File: config.mk
export PLATFORM = asap7
export DESIGN_NAME = dma_ch_regfile
export DESIGN_NICKNAME = d
export VERILOG_FILES = /design/src/rtl/dma_ch_pkg.sv /design/src/rtl/dma_ch_cmd_ctrl.sv /design/src/rtl/dma_ch_regfile.sv
export SDC_FILE = /design/constraint.sdc
export NUM_CORES = 1
export LEC_CHECK = 0
export BUFFER_PORTS_ARGS = -buffer_cell BUFx2_ASAP7_75t_R
export CELL_PAD_IN_SITES_DETAIL_PLACEMENT = 1
export CELL_PAD_IN_SITES_GLOBAL_PLACEMENT = 2
export CORE_MARGIN = 1.5
export CORE_UTILIZATION = 35
export CORNER = TC
export CTS_CLUSTER_DIAMETER = 8
export DETAILED_ROUTE_END_ITERATION = 8
export PLACE_DENSITY_LB_ADDON = 0.1
export SETUP_SLACK_MARGIN = 2.0
export SLEW_MARGIN = 20
export SYNTH_ARGS = -nofsm -noshare
export SYNTH_HDL_FRONTEND = slang
export SYNTH_SLANG_ARGS = --single-unit
File: constraint.sdc
# times in ps, capacitances in fF
create_clock -name clk -period 385 [get_ports clk]
set_clock_uncertainty 15 [all_clocks]
set_input_delay 19.25 -clock clk [delete_from_list [all_inputs] [get_ports clk]]
set_output_delay 19.25 -clock clk [all_outputs]
set_load 0.5 [all_outputs]
File: src/rtl/dma_ch_pkg.sv
// dma_ch_pkg: register word map, CMD/STATUS bit positions and writable masks
// shared by the DMA channel register file and its command controller.
package dma_ch_pkg;

    // Word index = byte offset >> 2, decoded from paddr[5:2].
    typedef enum logic [3:0] {
        R_CMD          = 4'h0,
        R_STATUS       = 4'h1,
        R_CTRL         = 4'h2,
        R_XSIZE        = 4'h3,
        R_LINKADDR     = 4'h4,
        R_XADDRINC     = 4'h5,
        R_SRCTRIGINCFG = 4'h6,
        R_DESTRIGINCFG = 4'h7,
        R_TRIGOUTCFG   = 4'h8,
        R_SRCADDR      = 4'h9,
        R_DESADDR      = 4'hA,
        R_FILLVAL      = 4'hB
    } reg_idx_e;

    localparam logic [3:0] NUM_REGS = 4'd12;
    localparam int NUM_CFG = 10;

    localparam int CMD_ENABLE      = 0;
    localparam int CMD_DISABLE     = 2;
    localparam int CMD_STOP        = 3;
    localparam int CMD_PAUSE       = 4;
    localparam int CMD_RESUME      = 5;
    localparam int CMD_SRCSWREQ    = 16;
    localparam int CMD_SRCSWTYPE   = 17;
    localparam int CMD_DESSWREQ    = 20;
    localparam int CMD_DESSWTYPE   = 21;
    localparam int CMD_SWTRIGOUTACK = 24;

    localparam int STAT_DONE = 16;
    localparam int STAT_ERR  = 17;

    localparam logic [31:0] MASK_CTRL     = 32'h0E00_0E07;
    localparam logic [31:0] MASK_LINKADDR = 32'hFFFF_FFFD;
    localparam logic [31:0] MASK_TRIGIN   = 32'h0000_0FFF;
    localparam logic [31:0] MASK_TRIGOUT  = 32'h0000_033F;
    localparam logic [31:0] MASK_FULL     = 32'hFFFF_FFFF;

    function automatic logic [31:0] cfg_mask(logic [3:0] idx);
        return idx == R_CTRL ? MASK_CTRL :
               idx == R_LINKADDR ? MASK_LINKADDR :
               (idx == R_SRCTRIGINCFG || idx == R_DESTRIGINCFG) ? MASK_TRIGIN :
               idx == R_TRIGOUTCFG ? MASK_TRIGOUT : MASK_FULL;
    endfunction

endpackage

File: src/rtl/dma_ch_cmd_ctrl.sv
// dma_ch_cmd_ctrl: CMD request/pulse bits cleared by engine events, and
// STATUS done/error flags with write-1-to-clear.
module dma_ch_cmd_ctrl
    import dma_ch_pkg::*;
(
    input  logic        clk,
    input  logic        resetn,
    input  logic        cmd_wr_i,
    input  logic        status_wr_i,
    input  logic [31:0] wdata_i,
    input  logic        done_evt_i,
    input  logic        err_evt_i,
    input  logic        stopped_evt_i,
    input  logic        src_trig_ack_i,
    input  logic        des_trig_ack_i,
    output logic [31:0] cmd_o,
    output logic [31:0] status_o
);

    logic [31:0] set;
    logic        enable_q, enable_d;
    logic [3:0]  pulse_q, pulse_d;
    logic        trigout_q, trigout_d;
    logic        src_req_q, src_req_d;
    logic [1:0]  src_type_q, src_type_d;
    logic        des_req_q, des_req_d;
    logic [1:0]  des_type_q, des_type_d;
    logic        done_q, done_d;
    logic        err_q, err_d;
    logic        unused_wdata;

    assign unused_wdata = ^{wdata_i[31:25], wdata_i[23], wdata_i[19], wdata_i[15:6], wdata_i[1]};

    // A done_evt retires the old transfer, so a simultaneous ENABLECMD write survives;
    // err/stopped take priority over a new enable.
    always_comb begin
        set        = cmd_wr_i ? wdata_i : 32'h0;
        enable_d   = (enable_q & ~(done_evt_i | err_evt_i | stopped_evt_i))
                   | (set[CMD_ENABLE] & ~err_evt_i & ~stopped_evt_i);
        pulse_d    = set[CMD_RESUME:CMD_DISABLE];
        trigout_d  = set[CMD_SWTRIGOUTACK];
        src_req_d  = (src_req_q | set[CMD_SRCSWREQ]) & ~src_trig_ack_i;
        src_type_d = set[CMD_SRCSWREQ] ? wdata_i[CMD_SRCSWTYPE +: 2] : src_type_q;
        des_req_d  = (des_req_q | set[CMD_DESSWREQ]) & ~des_trig_ack_i;
        des_type_d = set[CMD_DESSWREQ] ? wdata_i[CMD_DESSWTYPE +: 2] : des_type_q;
        done_d     = done_evt_i | (done_q & ~(status_wr_i & wdata_i[STAT_DONE]));
        err_d      = err_evt_i | (err_q & ~(status_wr_i & wdata_i[STAT_ERR]));
    end

    always_ff @(posedge clk) begin
        if (!resetn) begin
            enable_q   <= 1'b0;
            pulse_q    <= 4'h0;
            trigout_q  <= 1'b0;
            src_req_q  <= 1'b0;
            src_type_q <= 2'b00;
            des_req_q  <= 1'b0;
            des_type_q <= 2'b00;
            done_q     <= 1'b0;
            err_q      <= 1'b0;
        end else begin
            enable_q   <= enable_d;
            pulse_q    <= pulse_d;
            trigout_q  <= trigout_d;
            src_req_q  <= src_req_d;
            src_type_q <= src_type_d;
            des_req_q  <= des_req_d;
            des_type_q <= des_type_d;
            done_q     <= done_d;
            err_q      <= err_d;
        end
    end

    always_comb begin
        cmd_o                              = 32'h0;
        cmd_o[CMD_ENABLE]                  = enable_q;
        cmd_o[CMD_RESUME:CMD_DISABLE]      = pulse_q;
        cmd_o[CMD_SRCSWREQ]                = src_req_q;
        cmd_o[CMD_SRCSWTYPE +: 2]          = src_type_q;
        cmd_o[CMD_DESSWREQ]                = des_req_q;
        cmd_o[CMD_DESSWTYPE +: 2]          = des_type_q;
        cmd_o[CMD_SWTRIGOUTACK]            = trigout_q;
        status_o                           = 32'h0;
        status_o[STAT_DONE]                = done_q;
        status_o[STAT_ERR]                 = err_q;
    end

endmodule

File: src/rtl/dma_ch_regfile.sv
// dma_ch_regfile: APB3 register file for one DMA channel; config registers are
// locked while the channel is enabled.
module dma_ch_regfile
    import dma_ch_pkg::*;
#(
    parameter int ADDR_W = 12
) (
    input  logic              clk,
    input  logic              resetn,
    input  logic              psel,
    input  logic              penable,
    input  logic              pwrite,
    input  logic [ADDR_W-1:0] paddr,
    input  logic [31:0]       pwdata,
    output logic [31:0]       prdata,
    output logic              pready,
    output logic              pslverr,
    input  logic              done_evt,
    input  logic              err_evt,
    input  logic              stopped_evt,
    input  logic              src_trig_ack,
    input  logic              des_trig_ack,
    output logic [31:0]       CH_CMD,
    output logic [31:0]       CH_STATUS,
    output logic [31:0]       CH_CTRL,
    output logic [31:0]       CH_XSIZE,
    output logic [31:0]       CH_LINKADDR,
    output logic [31:0]       CH_XADDRINC,
    output logic [31:0]       CH_SRCTRIGINCFG,
    output logic [31:0]       CH_DESTRIGINCFG,
    output logic [31:0]       CH_TRIGOUTCFG,
    output logic [31:0]       CH_SRCADDR,
    output logic [31:0]       CH_DESADDR,
    output logic [31:0]       CH_FILLVAL
);

    logic [3:0]  idx;
    logic        bad;
    logic        setup_rd;
    logic        acc_wr;
    logic        cfg_we;
    logic [31:0] rd_data;
    logic [31:0] prdata_q, prdata_d;
    logic        pslverr_q, pslverr_d;
    logic [31:0] cfg_q [NUM_CFG];
    logic [31:0] cfg_d [NUM_CFG];
    logic        unused_paddr;

    assign unused_paddr = ^{paddr[ADDR_W-1:6], paddr[1:0]};
    assign idx      = paddr[5:2];
    assign bad      = idx >= NUM_REGS;
    assign setup_rd = psel & ~penable & ~pwrite;
    assign acc_wr   = psel & penable & pwrite;
    assign cfg_we   = acc_wr & ~CH_CMD[CMD_ENABLE];

    dma_ch_cmd_ctrl u_cmd_ctrl (
        .clk            (clk),
        .resetn         (resetn),
        .cmd_wr_i       (acc_wr & (idx == R_CMD)),
        .status_wr_i    (acc_wr & (idx == R_STATUS)),
        .wdata_i        (pwdata),
        .done_evt_i     (done_evt),
        .err_evt_i      (err_evt),
        .stopped_evt_i  (stopped_evt),
        .src_trig_ack_i (src_trig_ack),
        .des_trig_ack_i (des_trig_ack),
        .cmd_o          (CH_CMD),
        .status_o       (CH_STATUS)
    );

    always_comb begin
        cfg_d = cfg_q;
        for (int i = 0; i < NUM_CFG; i++)
            if (cfg_we && idx == 4'(i + 2)) cfg_d[i] = pwdata & cfg_mask(4'(i + 2));
        rd_data   = idx == R_CMD ? CH_CMD :
                    idx == R_STATUS ? CH_STATUS :
                    bad ? 32'h0 : cfg_q[idx - 4'd2];
        prdata_d  = setup_rd ? rd_data : prdata_q;
        // Registered in setup so the error is visible throughout the access phase.
        pslverr_d = psel & ~penable & bad;
    end

    always_ff @(posedge clk) begin
        if (!resetn) begin
            cfg_q     <= '{default: '0};
            prdata_q  <= 32'h0;
            pslverr_q <= 1'b0;
        end else begin
            cfg_q     <= cfg_d;
            prdata_q  <= prdata_d;
            pslverr_q <= pslverr_d;
        end
    end

    assign prdata          = prdata_q;
    assign pslverr         = pslverr_q;
    assign pready          = 1'b1;
    assign CH_CTRL         = cfg_q[0];
    assign CH_XSIZE        = cfg_q[1];
    assign CH_LINKADDR     = cfg_q[2];
    assign CH_XADDRINC     = cfg_q[3];
    assign CH_SRCTRIGINCFG = cfg_q[4];
    assign CH_DESTRIGINCFG = cfg_q[5];
    assign CH_TRIGOUTCFG   = cfg_q[6];
    assign CH_SRCADDR      = cfg_q[7];
    assign CH_DESADDR      = cfg_q[8];
    assign CH_FILLVAL      = cfg_q[9];

endmodule

==> run metrics, run 1 <==
HPWL Detailed 5367 um; Yosys warnings 1; GRT Overall Usage 11.79%; adder-cell share of the synthesized area 0%; Post-Place Cell Area 221.9 sq um; CTS root buf BUFx8; Die H 27.36 um; class of the tightest hold or removal check in2reg; drt wl/cell 3.296 um; # IOs 472; WP data required 459 ps; Compound-Gate Fraction of Synth Area 32.81%; min Tclk post-route 363.6 ps; Nets 2204; commonest non-fill, non-tap cell in the layout BUFx2; synth unique cells 40; TritonCTS buffer count 26; WS Path Type reg2reg; PD cells 8100 nW/um^2; worst-path fanout max 41; maximum clock path buffer count 3; clock network power share 46.5%; Max-Cap Viols 0; Combinational Power Share 9.8%; largest net degree at the start of global routing 150; die area 748.7 sq um; Max H-tree Level 1; Worst-Margin Slew 246.6 ps; M4 wire len 769 um; # DRC 0; commonest cells after routing, fill and taps aside 518 x BUFx2, 285 x INVx1, 279 x DFFHQNx1; Sink Count 279; Async S/R FF share, synth 0%; register share of total power 43.7%; Die W 27.36 um; final core occ 42.59%; Slew HR 22.94%; Simple-Gate Fraction of Synth Area 10.04%; remaining global-route overflow 0; switching power summed over all nets 0.5412 mW; Net Sw Frac 26.86%; Pre-Repair DR Iteration Count 4; largest family of logic cells by synthesized area compound AO/OA/AOI/OAI gates; DR vias/cell 7.651; final hold slack 5.355 ps; area delta synth->final 19.72%; fin area 248.7 sq um; number of synthesized register bits 279; DRT M2 WL 3171 um; cell-internal power 1.473 mW; overall power 2.015 mW; vias in the first global route 16.28k; register area share after synthesis 39.16%; xor and xnor area share after synthesis 0.1544%; Hold Vio Cnt, Final 0; M3 routed WL 3506 um; Mean Syn Cell Area 0.1204 sq um; Reg clk slew, reported paths 16 ps; P_leak 254.3 nW; Fillers 3925; share of layout cells above drive strength 1 44.81%; row count 89; Post-Synthesis Cells 1725; crit path launch type flop; # resized after CTS 0; initial drt markers 346; # port buffers 324; Skew-Pair Late Insertion Delay 100 ps; Mapped Area 207.8 sq um; fmax 2.750 GHz; drt total wl 7736 um; Core Region 583.9 sq um; Critical Path Sink Type flop; Antenna Nets Post-Route 0; unrepaired setup endpoints after global routing false; Tcrit/Tclk final 94.44%; CTS tree built; Starting Density 35.58%; Top FF cell, synth DFFHQNx1; first-pass GRT wire length 10910 um; Pins Over Slew Limit 0; GP Congestion 0.5626; Peak supply drop 2.850 mV; Final TNS setup 0 ps; arrival time worst endpoint 438 ps; final setup vio count 0; via count of the routed design 17.96k; Antenna Cells 0; status completed
-- power groups by stage --
stage / clock network (mW) / logic, mW / registers, mW
CTS: 0.943 / 0.194 / 0.882
global route: 0.972 / 0.207 / 0.880
finish: 0.937 / 0.197 / 0.881
floorplan: 0 / 0.145 / 0.907
global placement: 0 / 0.165 / 0.908
detailed placement: 0 / 0.166 / 0.908
-- worst max-delay path, cell delays in order (launching register included) --
cell and delay, ps:
DFFHQNx1 65, AND4x1 54, AND3x4 55, BUFx6f 49, NAND2x2 35, OA211x2 43, BUFx2 22
-- logic make-up after synthesis --
| group | Yosys count |
|---|---|
| AOI/OAI and AO/OA | 632 |
| other | 2 |
| and+or+nand+nor | 229 |
| buffers and inverters | 581 |
| xor gates and xnor gates | 2 |
| DFF | 279 |
-- worst paths after layout --
kind / start / to / slack [ps] / cells past startpoint
hold reg to reg: prdata[0]$_SDFFE_PN0P_ / prdata[0]$_SDFFE_PN0P_ / 48 / 1
hold / removal: pwdata[11] / CH_SRCTRIGINCFG[11]$_SDFFE_PN0P_ / 5 / 5
setup reg to reg: u_cmd_ctrl.enable_q$_SDFF_PN0_ / CH_DESTRIGINCFG[10]$_SDFFE_PN0P_ / 21 / 6
setup / recovery: u_cmd_ctrl.enable_q$_SDFF_PN0_ / CH_DESTRIGINCFG[10]$_SDFFE_PN0P_ / 21 / 6
-- state kept, by name, summed over array words and instances, names as in the netlist --
signal / flops
CH_DESTRIGINCFG: 12
pslverr: 1
CH_XADDRINC: 32
prdata: 32
u_cmd_ctrl.des_req_q: 1
u_cmd_ctrl.trigout_q: 1
CH_LINKADDR: 31
CH_FILLVAL: 32
u_cmd_ctrl.src_type_q: 2
u_cmd_ctrl.pulse_q: 4
CH_DESADDR: 32
u_cmd_ctrl.err_q: 1
u_cmd_ctrl.enable_q: 1
u_cmd_ctrl.des_type_q: 2
CH_XSIZE: 32
CH_CTRL: 9
u_cmd_ctrl.done_q: 1
CH_SRCADDR: 32
CH_TRIGOUTCFG: 8
CH_SRCTRIGINCFG: 12
u_cmd_ctrl.src_req_q: 1
-- Yosys cell counts, types with 2 or more instances --
| cell type | number | area share, % |
|---|---|---|
| AND2x2 | 28 | 1.2 |
| AND3x1 | 26 | 1.1 |
| AND4x1 | 3 | 0.15 |
| AO21x1 | 258 | 11 |
| AO221x1 | 15 | 1.1 |
| AO222x2 | 6 | 0.51 |
| AO22x1 | 6 | 0.38 |
| AO32x1 | 8 | 0.45 |
| AOI211x1 | 3 | 0.25 |
| AOI21x1 | 8 | 0.45 |
| AOI221x1 | 7 | 0.69 |
| BUFx12f | 3 | 0.38 |
| BUFx2 | 230 | 8.1 |
| BUFx3 | 31 | 1.3 |
| BUFx6f | 26 | 1.8 |
| DFFHQNx1 | 279 | 39 |
| INVx1 | 285 | 6.0 |
| INVx2 | 3 | 0.084 |
| INVx3 | 2 | 0.070 |
| NAND2x1 | 106 | 4.5 |
| NAND2x2 | 6 | 0.42 |
| NOR2x1 | 38 | 1.6 |
| OA211x2 | 265 | 15 |
| OA21x2 | 37 | 1.8 |
| OA222x2 | 12 | 1.0 |
| OA22x2 | 5 | 0.35 |
| OAI21x1 | 2 | 0.11 |
| OR2x2 | 4 | 0.17 |
| OR3x1 | 6 | 0.25 |
| OR4x1 | 6 | 0.29 |
| XNOR2x2 | 2 | 0.15 |
-- cell type report --
| type | instances | area [sq um] | area share, % |
|---|---|---|---|
| well taps | 178 | 5.190 | 2.087 |
| inverters | 290 | 12.79 | 5.141 |
| flip-flops and latches | 279 | 81.36 | 32.71 |
| multi-input cells | 863 | 89.35 | 35.92 |
| repair buffers | 551 | 41.25 | 16.58 |
| tie cells | 139 | 6.080 | 2.444 |
| clock buffers | 31 | 8.806 | 3.541 |
| clock inverters | 16 | 3.907 | 1.571 |
-- per-layer routing --
| metal | up-vias | global-route usage (%) | part of all wire [%] |
|---|---|---|---|
| M1 | 6401 | - | - |
| M2 | 10060 | 27.64 | 41 |
| M3 | 1206 | 22.96 | 45 |
| M4 | 292 | 4.193 | 9.9 |
| M5 | 2 | 2.705 | 3.7 |
| M6 | 0 | 0 | 0 |
| M7 | - | 0 | 0 |
-- stage by stage --
step / std cells / setup slack (ps)
after detailed placement: 2106 / 57.04
after floorplan: 1862 / 113.9
final: 2347 / 21.41
after global routing: 2347 / 15.27
after global placement: 2106 / 56.80
after CTS: 2347 / 30.72
-- what timing repair did --
item,4_1_cts,5_1_grt
endpoints found under the hold margin,263,0
setup buffers,0,0
setup endpoints to repair,0,0
hold buffers,194,0
(Power assumes the default switching activity.)
==> run 2: changes to the inputs <==
Settings changed: SYNTH_HIERARCHICAL from default to 1, SYNTH_MINIMUM_KEEP_SIZE from default to 0.
==> run metrics, run 2 <==
Buf/Inv on CP 2 (unchanged); GP Congestion 0.5916 (+5.2%); WP data required 455 ps (-4 ps); PD cells 8277 nW/um^2 (+2.2%); RR Endpoint CH_XSIZE[10]$_SDFFE_PN0P_; CTS root buf BUFx8; commonest non-fill, non-tap cell in the layout BUFx2; largest net degree at the start of global routing 122 (-19%); hold path endpoint CH_XSIZE[16]$_SDFFE_PN0P_; area delta synth->final 20.25%; final setup vio count 0 (unchanged); r2r startpoint u_cmd_ctrl/enable_q$_SDFF_PN0_; drt total wl 7474 um (-3.4%); fmax 2.825 GHz (+2.7%); Starting Density 35.40% (-0.17 points); share of layout cells above drive strength 1 45.43% (+0.61 points); worst-path fanout max 32 (-22%); DR vias/cell 7.352 (-3.9%); WHS Path Cells 5 (unchanged); top cell type's share of synthesized area 38.57% (-0.59 points); Final TNS setup 0 ps (unchanged); number of synthesized register bits 279 (unchanged); Worst-Margin Slew 197.7 ps (-48.87 ps); Die W 27.55 um (+0.68%); Sink Count 279 (unchanged); Max-Cap Viols 0 (unchanged); status completed; row count 90 (+1.1%); Hold Vio Cnt, Final 0 (unchanged); multi-input combinational cell area 95.02 sq um (+6.3%); first-pass GRT wire length 10510 um (-3.6%); Tcrit/Tclk final 91.93% (-2.5 points); via count of the routed design 17.64k (-1.8%); Peak supply drop 3.290 mV (+15%); post-synth top area cell DFFHQNx1; min Tclk post-route 353.9 ps (-9.646 ps); initial drt markers 369 (+6.6%); # DRC 0 (unchanged); Synth top cells by count 304 x NAND2x1, 290 x OA211x2, 288 x INVx1; arrival time worst endpoint 424 ps (-14 ps); CTS tree built; WS Path Type reg2reg; Max H-tree Level 1 (unchanged); register area 81.36 sq um (unchanged); Yosys warnings 33 (+32); Worst path top cell family by delay simple AND/OR/NAND/NOR gates; R2R depth 6 (unchanged); slowest stage delay, CP 62 ps (-4 ps); Mean Syn Cell Area 0.1182 sq um (-1.8%); P_leak 254.4 nW (about the same); Post-Synthesis Cells 1784 (+3.4%); Skew-Pair Late Insertion Delay 100 ps (about the same); Fillers 3976 (+1.3%); flop2flop setup slack 31 ps (+10 ps); GRT Overall Usage 11.30% (-0.48 points); Top FF cell, synth DFFHQNx1; Synth area leaders DFFHQNx1 39%, OA211x2 16%, NAND2x1 13%; die area 758.9 sq um (+1.4%); drt wl/cell 3.115 um (-5.5%); Pre-Repair DR Iteration Count 4 (unchanged); maximum clock path buffer count 3 (unchanged); crit path launch type flop; unrepaired setup endpoints after global routing false; TritonCTS buffer count 28 (+7.7%); class of the tightest hold or removal check in2reg; Die H 27.55 um (+0.68%); # resized after CTS 0 (unchanged); Mapped Area 210.9 sq um (+1.5%); Antenna Cells 0 (unchanged); Slowest-stage cell, CP OR4x1; # IOs 472 (unchanged); cells along the critical path INVx1 > OR4x1 > OR4x2 > BUFx3 > OR2x2 > OA211x2; Reg clk slew, reported paths 14 ps (-2 ps); commonest cells after routing, fill and taps aside 497 x BUFx2, 304 x NAND2x1, 290 x OA211x2; Critical Path Sink Type flop; Pins Over Slew Limit 0 (unchanged); hold_sp pwdata[16]; remaining global-route overflow 0 (unchanged); count leader, synth NAND2x1; HPWL Detailed 5272 um (-1.8%); synth unique cells 35 (-13%); Async S/R FF share, synth 0% (unchanged); # port buffers 324 (unchanged); Antenna Nets Post-Route 0 (unchanged); register area share after synthesis 38.57% (-0.59 points); Slew HR 38.21% (+15 points); overall power 2.099 mW (+4.2%); Nets 2252 (+2.2%); Core Region 595.7 sq um (+2.0%); vias in the first global route 15.88k (-2.5%)
run 2: cell count changes after synthesis, moves of 14 or more:
cell | previous run | this run
AND3x1 | 26 | 11
AO21x1 | 258 | 71
BUFx2 | 230 | 244
BUFx6f | 26 | 5
NAND2x1 | 106 | 304
NOR2x1 | 38 | 23
OA211x2 | 265 | 290
OAI22x1 | 0 | 17
OR2x2 | 4 | 49
run 2: where the power goes:
part	leakage, nW	total (mW)	internal (mW)	switching, mW
Clock	18.4	1.01	0.591	0.418
Combinational	175	0.202	0.0861	0.116
Sequential	61.2	0.888	0.879	0.00914
run 2: area by class of cell:
type	instances	area share (%)
sequential	279	32.08
timing repair buffer	533	15.73
tie	139	2.397
clock buffer	35	4.041
inverter	290	5.030
multi-input combinational	927	37.46
tap	180	2.069
clock inverter	16	1.196
run 2: worst max-delay path by stage:
stage	from	end	slack, ps	cells after the start
2_1_floorplan	u_cmd_ctrl/enable_q$_SDFF_PN0_	CH_XSIZE[17]$_SDFFE_PN0P_	71	8
3_3_place_gp	u_cmd_ctrl/enable_q$_SDFF_PN0_	CH_XSIZE[7]$_SDFFE_PN0P_	43	6
3_5_place_dp	u_cmd_ctrl/enable_q$_SDFF_PN0_	CH_XSIZE[0]$_SDFFE_PN0P_	42	6
4_1_cts	u_cmd_ctrl/enable_q$_SDFF_PN0_	CH_XSIZE[0]$_SDFFE_PN0P_	32	6
5_1_grt	u_cmd_ctrl/enable_q$_SDFF_PN0_	CH_XADDRINC[18]$_SDFFE_PN0P_	15	7
6_report	u_cmd_ctrl/enable_q$_SDFF_PN0_	CH_XSIZE[10]$_SDFFE_PN0P_	31	6
run 2: worst min-delay path: stages:
cell     delay [ps]
BUFx2            14
BUFx2            17
BUFx2            22
OR2x2            21
OA211x2          22
run 2: cell families after synthesis:
logic type / after synthesis / share of synthesized area, %
AND/OR/NAND/NOR: 441 / 18.39
XOR/XNOR: 2 / 0.1521
flip-flops: 279 / 38.57
other: 3 / 0.06221
AO/OA/AOI/OAI: 484 / 26.50
buffers and inverters: 575 / 16.31
run 2: repair_timing:
action	4_1_cts	5_1_grt
endpoints found under the setup margin	0	0
setup buffers	0	0
hold buffers	174	0
hold endpoints to repair	251	0
run 2: layer usage:
layer	wire length (um)	global-route usage (%)
M2	3131	27.02
M3	3222	20.95
M4	822	4.994
M5	297	2.416
M6	0	0
M7	0	0
run 2: metrics by stage:
step	instances	instance area [sq um]	setup slack, ps	util [%]	hold slack (ps)
2_1_floorplan	1920	216.9	71.43	-	6.820
3_3_place_gp	2174	227.7	43.40	38.22	34.64
3_5_place_dp	2174	227.7	42.08	38.22	34.71
4_1_cts	2399	253.6	32.33	42.57	1.201
5_1_grt	2399	253.6	15.13	42.57	1.350
6_report	2399	253.6	31.06	42.57	5.560
